--- config.mk ---
export PLATFORM = ihp-sg13g2
export DESIGN_NAME = mem_bus_arbiter
export DESIGN_NICKNAME = d
export VERILOG_FILES = /design/src/rtl/mem_bus_arbiter_pkg.sv /design/src/rtl/mem_bus_arbiter_rr_arbiter.sv /design/src/rtl/mem_bus_arbiter.sv
export SDC_FILE = /design/constraint.sdc
export NUM_CORES = 1
export LEC_CHECK = 0
export BUFFER_PORTS_ARGS = -buffer_cell sg13g2_buf_4
export CORE_MARGIN = 18
export CORE_UTILIZATION = 25
export DETAILED_ROUTE_END_ITERATION = 6
export GPL_TIMING_DRIVEN = 0
export MAX_ROUTING_LAYER = Metal4
export PLACE_DENSITY = 0.52
export SYNTH_ARGS = -nofsm -noshare
export SYNTH_HDL_FRONTEND = slang
export SYNTH_SLANG_ARGS = --single-unit
--- constraint.sdc ---
create_clock -name clk -period 1.5 [get_ports clk]
set_input_delay 0.075 -clock clk [delete_from_list [all_inputs] [get_ports clk]]
set_output_delay 0.075 -clock clk [all_outputs]
set_load 0.01 [all_outputs]
--- src/rtl/mem_bus_arbiter_pkg.sv ---
// Shared types and constants for the N-master memory bus arbiter: FSM state
// encodings, arbitration mode codes and an index-width helper.
package mem_bus_arbiter_pkg;

  typedef enum logic [1:0] {
    ST_IDLE  = 2'd0,
    ST_ISSUE = 2'd1,
    ST_WAIT  = 2'd2,
    ST_ACK   = 2'd3
  } state_e;

  localparam logic PRIO_RR    = 1'b0;
  localparam logic PRIO_FIXED = 1'b1;

  // Index width for a master count; never narrower than one bit.
  function automatic int unsigned idx_w(input int unsigned n);
    return (n < 32'd2) ? 32'd1 : $clog2(n);
  endfunction

endpackage

--- src/rtl/mem_bus_arbiter_rr_arbiter.sv ---
// Combinational request picker: round-robin from a pointer or fixed priority
// (index 0 highest), returning a one-hot grant and its binary index.
module rr_arbiter
  import mem_bus_arbiter_pkg::*;
#(
  parameter int N  = 4,
  parameter int IW = 2
) (
  input  logic [N-1:0]  i_req,
  input  logic [IW-1:0] i_ptr,
  input  logic          i_mode,
  output logic [N-1:0]  o_grant,
  output logic [IW-1:0] o_idx,
  output logic          o_any
);

  logic [IW-1:0] w_cand;
  logic          w_hit;

  // Walk candidates in priority order; the first requester found wins.
  always_comb begin
    o_grant = '0;
    o_idx   = '0;
    o_any   = 1'b0;
    w_cand  = '0;
    w_hit   = 1'b0;
    for (int k = 0; k < N; k++) begin
      w_cand = (i_mode == PRIO_FIXED) ? IW'(k) : IW'((int'(i_ptr) + k) % N);
      w_hit  = !o_any && i_req[w_cand];
      o_grant[w_cand] = o_grant[w_cand] | w_hit;
      o_idx  = w_hit ? w_cand : o_idx;
      o_any  = o_any | w_hit;
    end
  end

endmodule

--- src/rtl/mem_bus_arbiter.sv ---
// N-master to single-slave memory bus arbiter, one transaction in flight.
// Optional watchdog enabled by defining MEM_BUS_ARB_TIMEOUT_EN.
module mem_bus_arbiter
  import mem_bus_arbiter_pkg::*;
#(
  parameter int NUM_MASTERS    = 4,
  parameter int ADDR_W         = 24,
  parameter int DATA_W         = 32,
  parameter int PRIO_MODE      = 0,
  parameter int TIMEOUT_CYCLES = 255
) (
  input  logic                            clk,
  input  logic                            rst_n,
  input  logic [NUM_MASTERS-1:0]          m_req,
  input  logic [NUM_MASTERS-1:0]          m_we,
  input  logic [NUM_MASTERS*ADDR_W-1:0]   m_addr,
  input  logic [NUM_MASTERS*DATA_W-1:0]   m_wdata,
  input  logic [NUM_MASTERS*DATA_W/8-1:0] m_wmask,
  output logic [NUM_MASTERS-1:0]          m_ack,
  output logic [DATA_W-1:0]               m_rdata,
  output logic                            s_valid,
  input  logic                            s_ready,
  output logic                            s_we,
  output logic [ADDR_W-1:0]               s_addr,
  output logic [DATA_W-1:0]               s_wdata,
  output logic [DATA_W/8-1:0]             s_wmask,
  input  logic                            s_done,
  input  logic [DATA_W-1:0]               s_rdata,
  output logic                            err
);

  localparam int   IW   = idx_w(NUM_MASTERS);
  localparam int   MW   = DATA_W / 8;
  localparam logic MODE = (PRIO_MODE == 1) ? PRIO_FIXED : PRIO_RR;

  state_e                 r_state;
  state_e                 w_state_nxt;
  logic [IW-1:0]          r_gidx;
  logic [NUM_MASTERS-1:0] r_grant;
  logic [IW-1:0]          r_ptr;
  logic                   r_s_valid;
  logic                   r_s_we;
  logic [ADDR_W-1:0]      r_s_addr;
  logic [DATA_W-1:0]      r_s_wdata;
  logic [MW-1:0]          r_s_wmask;
  logic [NUM_MASTERS-1:0] r_ack;
  logic [DATA_W-1:0]      r_rdata;
  logic                   r_err;

  logic [NUM_MASTERS-1:0] w_grant;
  logic [IW-1:0]          w_idx;
  logic                   w_any;
  logic                   w_complete;
  logic                   w_timeout_hit;
  logic                   w_enter_ack;

  rr_arbiter #(
    .N  (NUM_MASTERS),
    .IW (IW)
  ) u_arb (
    .i_req   (m_req),
    .i_ptr   (r_ptr),
    .i_mode  (MODE),
    .o_grant (w_grant),
    .o_idx   (w_idx),
    .o_any   (w_any)
  );

  assign w_complete = ((r_state == ST_ISSUE) && s_ready && s_done) ||
                      ((r_state == ST_WAIT) && s_done);

`ifdef MEM_BUS_ARB_TIMEOUT_EN
  localparam int CNT_W = $clog2(TIMEOUT_CYCLES + 1);
  logic [CNT_W-1:0] r_cnt;

  assign w_timeout_hit = ((r_state == ST_ISSUE) || (r_state == ST_WAIT)) && !w_complete &&
                         (r_cnt == CNT_W'(TIMEOUT_CYCLES - 1));

  // Watchdog: counts cycles spent waiting on the slave, restarts for each grant.
  always_ff @(posedge clk or negedge rst_n) begin
    if (!rst_n) begin
      r_cnt <= '0;
    end else if (r_state == ST_IDLE) begin
      r_cnt <= '0;
    end else if ((r_state == ST_ISSUE) || (r_state == ST_WAIT)) begin
      r_cnt <= r_cnt + 1'b1;
    end else begin
      r_cnt <= r_cnt;
    end
  end
`else
  assign w_timeout_hit = 1'b0;
`endif

  // Next-state logic; completion takes precedence over the watchdog.
  always_comb begin
    w_state_nxt = r_state;
    case (r_state)
      ST_IDLE:  w_state_nxt = w_any ? ST_ISSUE : ST_IDLE;
      ST_ISSUE: begin
        if (s_ready && s_done) begin
          w_state_nxt = ST_ACK;
        end else if (w_timeout_hit) begin
          w_state_nxt = ST_ACK;
        end else if (s_ready) begin
          w_state_nxt = ST_WAIT;
        end else begin
          w_state_nxt = ST_ISSUE;
        end
      end
      ST_WAIT:  w_state_nxt = (s_done || w_timeout_hit) ? ST_ACK : ST_WAIT;
      ST_ACK:   w_state_nxt = ST_IDLE;
      default:  w_state_nxt = ST_IDLE;
    endcase
  end

  assign w_enter_ack = (w_state_nxt == ST_ACK) && (r_state != ST_ACK);

  // State, frozen grant, slave command fields and master response registers.
  always_ff @(posedge clk or negedge rst_n) begin
    if (!rst_n) begin
      r_state   <= ST_IDLE;
      r_gidx    <= '0;
      r_grant   <= '0;
      r_ptr     <= '0;
      r_s_valid <= 1'b0;
      r_s_we    <= 1'b0;
      r_s_addr  <= '0;
      r_s_wdata <= '0;
      r_s_wmask <= '0;
      r_ack     <= '0;
      r_rdata   <= '0;
      r_err     <= 1'b0;
    end else begin
      r_state <= w_state_nxt;
      r_ack   <= '0;
      r_err   <= 1'b0;
      case (r_state)
        ST_IDLE: begin
          if (w_any) begin
            r_gidx    <= w_idx;
            r_grant   <= w_grant;
            r_s_valid <= 1'b1;
            r_s_we    <= m_we[w_idx];
            r_s_addr  <= m_addr[w_idx*ADDR_W +: ADDR_W];
            r_s_wdata <= m_wdata[w_idx*DATA_W +: DATA_W];
            r_s_wmask <= m_wmask[w_idx*MW +: MW];
          end
        end
        ST_ISSUE: begin
          if (s_ready || w_timeout_hit) begin
            r_s_valid <= 1'b0;
          end
        end
        ST_ACK: begin
          r_ptr <= (r_gidx == IW'(NUM_MASTERS - 1)) ? '0 : r_gidx + 1'b1;
        end
        default: ;
      endcase
      if (w_enter_ack) begin
        r_ack <= r_grant;
        if (w_timeout_hit) begin
          r_rdata <= '1;
          r_err   <= 1'b1;
        end else if (!r_s_we) begin
          r_rdata <= s_rdata;
        end
      end
    end
  end

  assign m_ack   = r_ack;
  assign m_rdata = r_rdata;
  assign s_valid = r_s_valid;
  assign s_we    = r_s_we;
  assign s_addr  = r_s_addr;
  assign s_wdata = r_s_wdata;
  assign s_wmask = r_s_wmask;
  assign err     = r_err;

endmodule

# Yosys cells after proc, flatten, opt, wreduce, memory -nomap -nowiden
# Index checks and enable logic that the tools add are counted.
# word_totals
regBits	108
output_inout_bits	99
# classes
n_addsub	4
multipliers	1
n_lt_le_gt_ge	9
n_eq_ne	8
shift	3
n_mux	43
bitwise_logic	9
reduce_logical	17
# ops
cell	n
$shiftx A128 B8 Y32	1
$shiftx A96 B8 Y24	1
$bmux W1 S2	9
$mux W1	17
$shiftx A16 B5 Y4	1
$lt A2 B3 Y1 const B	5
$mux W2	7
$bwmux W4	3
$logic_and A1 B1 Y1	9
$demux W1 S2	4
$eq A2 B2 Y1 const B	4
$ge A2 B1 Y1 const B	4
$pmux W2 S4	1
$or A1 B1 Y1	7
$ne A2 B2 Y1 const B	3
$add A2 B1 Y2 const B	2
$add A2 B2 Y2 const B	2
$and A4 B4 Y4	1
$mul A2 B2 Y4 const B	1
$mux W4	1
$reduce_and A2 Y1	2
$logic_not A1 Y1	3
$reduce_and A3 Y1	1
$eq A2 B1 Y1 const B	1
4 further kinds	4

# Depth between registers and ports, before layout
# depth
depth_word	17
depth_mapped	10

# By module
# Synthesis repeated with hierarchy kept, for this count alone.
# unflattened
hier_cells	408
hier_area_um2	10986.2
# modules_own_cells
mod	instances	cells_per_inst	area_per_inst_um2	seq_area_each_um2
mem_bus_arbiter	1	324	9979.2	5290.8
rr_arbiter	1	84	1007.0	0.0

# Worst setup path after synthesis
# OpenSTA, ideal clock, no wires.
# synth_timing
path_type	reg2reg
start	register r_ptr[1]
end	register r_s_addr[0] (netlist: s_addr[0])
setup_time_ns	0.121
t_arrival_ns	1.035
slack_ns	0.344
stages_incl_launch_ff	10
n_path_buf	4
period_less_slack_ns	1.156
path_cell_list	dfrbpq_1 -> buf_8 -> mux2_1 -> o21ai_1 -> buf_2 -> buf_4 -> buf_2 -> or3_1 -> a21oi_1 -> or3_1
# synth_via
elab_chain_len	13
# synth_rtl
item	line	text
from (decl)	mem_bus_arbiter.sv:40	logic [IW-1:0] r_ptr;
from (signal assigned)	mem_bus_arbiter.sv:156	r_ptr <= (r_gidx == IW'(NUM_MASTERS - 1)) ? '0 : r_gidx + 1'b1;
$add A2 B1 Y2 / $bmux W1 S2 (equally long branches)	mem_bus_arbiter_rr_arbiter.sv:28, mem_bus_arbiter_rr_arbiter.sv:29	
$bmux W1 S2 / $mux W1 (equally long branches)	mem_bus_arbiter_rr_arbiter.sv:29	w_hit = !o_any && i_req[w_cand];
$mux W1 (implied by the code) / $logic_not A1 Y1 (equally long branches)	mem_bus_arbiter_rr_arbiter.sv:29	
$logic_and A1 B1 Y1	mem_bus_arbiter_rr_arbiter.sv:29	
$or A1 B1 Y1	mem_bus_arbiter_rr_arbiter.sv:32	o_any = o_any | w_hit;
$logic_not A1 Y1	mem_bus_arbiter_rr_arbiter.sv:29	
$logic_and A1 B1 Y1	mem_bus_arbiter_rr_arbiter.sv:29	
$or A1 B1 Y1	mem_bus_arbiter_rr_arbiter.sv:32	
$logic_not A1 Y1	mem_bus_arbiter_rr_arbiter.sv:29	
$logic_and A1 B1 Y1	mem_bus_arbiter_rr_arbiter.sv:29	
$mux W2	mem_bus_arbiter_rr_arbiter.sv:31	o_idx = w_hit ? w_cand : o_idx;
$mul A2 B2 Y4	mem_bus_arbiter.sv:145	r_s_addr <= m_addr[w_idx*ADDR_W +: ADDR_W];
$shiftx A96 B8 Y24	mem_bus_arbiter.sv:145	
to (signal assigned)	mem_bus_arbiter.sv:145	
to (decl)	mem_bus_arbiter.sv:43	logic [ADDR_W-1:0] r_s_addr;
# Parallel ways exist; a longest one is shown, timed or not. The select of a mux whose other input is x is not followed.
# A chain may end at the register's enable or synchronous reset.

# Worst setup path after layout
# layout_timing
start	register r_ptr[0]
end	register r_s_wdata[12] (netlist: s_wdata[12])
# layout_via
elab_chain_len	12
# layout_rtl
item	line	text
$add A2 B1 Y2 / $bmux W1 S2 (equally long branches)	mem_bus_arbiter_rr_arbiter.sv:28, mem_bus_arbiter_rr_arbiter.sv:29	
$bmux W1 S2 / $mux W1 (equally long branches)	mem_bus_arbiter_rr_arbiter.sv:29	
$mux W1 (implied by the code) / $logic_not A1 Y1 (equally long branches)	mem_bus_arbiter_rr_arbiter.sv:29	
$logic_and A1 B1 Y1	mem_bus_arbiter_rr_arbiter.sv:29	
$or A1 B1 Y1	mem_bus_arbiter_rr_arbiter.sv:32	
$logic_not A1 Y1	mem_bus_arbiter_rr_arbiter.sv:29	
$logic_and A1 B1 Y1	mem_bus_arbiter_rr_arbiter.sv:29	
$or A1 B1 Y1	mem_bus_arbiter_rr_arbiter.sv:32	
$logic_not A1 Y1	mem_bus_arbiter_rr_arbiter.sv:29	
$logic_and A1 B1 Y1	mem_bus_arbiter_rr_arbiter.sv:29	
$mux W2 / $or A1 B1 Y1 (equally long branches)	mem_bus_arbiter_rr_arbiter.sv:31, mem_bus_arbiter_rr_arbiter.sv:32	
$shiftx A128 B8 Y32 / $reduce_and A2 Y1 (equally long branches)	--	
to (signal assigned)	mem_bus_arbiter.sv:146	r_s_wdata <= m_wdata[w_idx*DATA_W +: DATA_W];
to (decl)	mem_bus_arbiter.sv:44	logic [DATA_W-1:0] r_s_wdata;
# Parallel ways exist; a longest one is shown, timed or not. The select of a mux whose other input is x is not followed.

==> flow_summary.toml <==
[yosys]
synthTopCellsByCount = "or3_1 (183), o21ai_1 (135), a21oi_1 (129), inv_1 (129), dfrbpq_1 (108)"
synth_fp_nets = 1196
yosysTopAreaCell = "dfrbpq_1"
synth_ff_type = "dfrbpq_1"
ys_types = 29
syn-instance-count = 912
synth_area_leaders = "dfrbpq_1 (39%), or3_1 (17%), o21ai_1 (9.1%)"
yosysWarnings = 1
seq_area_frac_synth = 0.394
synth_seq_cells = 108
avgSynthCellArea_um2 = 14.7
yosysMostFrequentCell = "or3_1"
synth_top_area_frac = 0.394
synth_area_mm2 = 0.0134

[grt]
grt_usage = 0.141
grt_max_degree = 17
grt_pass1_vias = 9316
grt_pass1_wl_mm = 79.4
antenna_found_initial = 0
grt_overflow = 0

[cts]
cts_tree = "built"
clkSinkCount = 108
cts.clk_slew.worst_paths_ns = 0.03
root_buffer = "buf_8"
cts_buffer_depth = 2
cts_inserted_buffers = 17
cts_htree_levels = 4
insertion_delay_ns = 0.31

[status]
violations = "max-fanout violations, negative setup slack"
outcome = "finished with violations"

[setup_path]
timing.rr.end = "s_wdata[12]$_DFFE_PN0P_"
path_buf_inv = 10
r2r-start = "r_ptr[0]$_DFFE_PN0P_"
required_ns = 1.70
crit_cells = 15
worst_r2r_path_depth = 15
regToRegSetupSlack_ns = -0.04
endpoint_kind = "flip-flop"
crit_arrival_ns = 1.73
max_stage_delay_ns = 0.19
worstSetupStartpointType = "flip-flop"
worstSetupPathType = "flip-flop to flip-flop"
worstPathCellList = "buf_8 -> buf_16 -> nand3b_1 -> o21ai_1 -> buf_2 -> buf_8 -> buf_16 -> buf_16 -> buf_16 -> buf_8 -> buf_16 -> buf_16 -> o21ai_1 -> a21oi_1 -> or3_1"
cp_max_fo = 8
cpMaxStageDelayCell = "dfrbpq_2"
cpMostUsedCell = "buf_16"
crit_family = "buffers and inverters"

[drt]
wl_per_cell_um = 38.3
drc = 0
drt_pass1_iterations = 4
drtIter0Drc = 340
drtAntennaViolNets = 0
vias_per_cell = 5.69
vias = 8341
postRouteWirelength_mm = 56.1

[placement]
portBuffers = 378
dp_hpwl_mm = 46.2
placed_area_mm2 = 0.0196
finalWeightedCongestion = 0.766

[power_and_ir_drop]
switching_share = 0.285
p_per_area_mw_per_mm2 = 777
switchingPower_mw = 5.01
pwr-share-clk = 0.145
p_seq_frac = 0.357
p_comb_frac = 0.498
power.leakage_nw = 2130
peakVddDrop_mv = 14.8
p_int_mw = 12.6

[cells_and_area]
final_layout_size_suffix_gt1_frac = 0.381
register_area_mm2 = 0.00530
diodes = 0
multiInputGateArea_mm2 = 0.00640
synthToLayoutAreaGrowth_pct = 68.5
fill_cells = 3315
final_area_mm2 = 0.0227
finalNetCount = 1749

[floorplanning]
dieWidth_um = 268
rows = 61
io_pins = 383
core_mm2 = 0.0533
num_tap_cells = 0
dieHeight_um = 268
die_area_mm2 = 0.0718
start_util = 0.252

[timing]
rsz0062_at_grt = "yes"
timing.final.ws_setup_ns = -0.0374
setup_viol = 10
max_slew_margin = 0.871
fin_crit_sh = 1.02
timing_hold_violations_final = 0
fin_worst_hold_slack_ns = 0.0642
fmax_mhz = 650
fin_crit_ns = 1.54
skew_ns = 0.0145
drv_slew = 0
tightest_slew_ns = 0.324
drv_fanout = 1

[min_path]
hold_end = "r_state[0]$_DFF_PN0_"
min_from = "m_req[1]"
hold_class = "input pin to flip-flop"
whs_path_depth = 3

[job]
maxCapViolCount = 0
==> kinds of logic (layout without fill, tap and decap cells) <==
kind of cell | Yosys count | after routing | synth area share
flip-flops | 108 | 108 | 0.394
multiplexers | 33 | 33 | 0.0445
other | 1 | 1 | 0.000540
buffers and inverters | 218 | 773 | 0.136
AO/OA/AOI/OAI | 269 | 269 | 0.183
AND/OR/NAND/NOR | 282 | 282 | 0.241
XOR/XNOR | 1 | 1 | 0.00108
==> sequential cells by signal, indices dropped and copies added, names as in the netlist, 4 cells and up <==
name	count
m_rdata	32
m_ack	4
s_wmask	4
r_grant	4
s_wdata	32
s_addr	24
==> worst max-delay path by stage <==
stage	startpoint	endpoint	slack, ns
CTS	r_ptr[1]$_DFFE_PN0P_	s_addr[7]$_DFFE_PN0P_	-0.08
finish	r_ptr[0]$_DFFE_PN0P_	s_wdata[12]$_DFFE_PN0P_	-0.04
global route	r_ptr[0]$_DFFE_PN0P_	s_wdata[30]$_DFFE_PN0P_	-0.16
global placement	r_ptr[1]$_DFFE_PN0P_	s_wdata[3]$_DFFE_PN0P_	0.05
floorplan	r_ptr[1]$_DFFE_PN0P_	s_addr[0]$_DFFE_PN0P_	0.34
detailed placement	r_ptr[1]$_DFFE_PN0P_	s_addr[16]$_DFFE_PN0P_	-1.01
==> tightest hold or removal path: cells and delay by family <==
| kind | cells | cell delay [ns] |
|---|---|---|
| AO/OA/AOI/OAI | 1 | 0.11 |
| buffers and inverters | 1 | 0.06 |
| AND/OR/NAND/NOR | 1 | 0.06 |
==> metrics by stage <==
stage | instances | utilization | TNS (ns) | total power, mW | worst slack, ns
floorplan | 912 | - | 0 | 9.83 | 0.344
global placement | 1290 | 0.355 | 0 | 13.0 | 0.0473
detailed placement | 1387 | 0.368 | -52.69 | 13.4 | -1.01
CTS | 1455 | 0.412 | -0.901 | 17.1 | -0.0839
global route | 1467 | 0.425 | -5.52 | 18.5 | -0.163
finish | 1467 | 0.425 | -0.139 | 17.6 | -0.0374
==> cell usage in the layout, fill, tap and decap left out, types with 17 or more instances in the layout <==
cell | netlist | layout
a21oi_1 | 129 | 113
a21oi_2 | 1 | 17
and2_1 | 66 | 66
buf_1 | 24 | 67
buf_16 | 1 | 37
buf_2 | 38 | 43
buf_4 | 5 | 406
buf_8 | 21 | 49
dfrbpq_1 | 108 | 105
dlygate4sd3_1 | 0 | 38
inv_1 | 129 | 133
mux2_1 | 33 | 33
o21ai_1 | 135 | 135
or3_1 | 183 | 183
==> per-layer routing <==
metal	GRT usage	vias up	wire length [um]
Metal1	-	4274	-
Metal2	0.230	3946	26900
Metal3	0.180	121	28000
Metal4	0	0	1220
Metal5	-	-	0
==> area by class of cell <==
class / instances / share of cell area
Timing Repair Buffer: 538 / 0.358
Clock buffer: 17 / 0.0331
Multi-Input combinational cell: 585 / 0.283
Inverter: 129 / 0.0310
Tie cell: 1 / 0.000320
Clock inverter: 4 / 0.000961
Buffer: 85 / 0.0606
Sequential cell: 108 / 0.234
==> power groups by stage <==
stage | Sequential (mW) | Combinational [mW] | Clock [mW]
floorplan | 6.40 | 3.42 | 0
global placement | 6.27 | 6.72 | 0
detailed placement | 6.30 | 7.11 | 0
CTS | 6.28 | 8.16 | 2.62
global route | 6.40 | 9.40 | 2.72
finish | 6.29 | 8.76 | 2.55
==> timing repair <==
| item | CTS | global route |
|---|---|---|
| setup endpoints to repair | 86 | 85 |
| pin swaps | 37 | 62 |
| hold buffers | 37 | 1 |
| resized for setup | 146 | 76 |
| hold endpoints to repair | 37 | 1 |
| setup buffers | 12 | 14 |
Note: power is estimated with default switching activity, not from simulation.
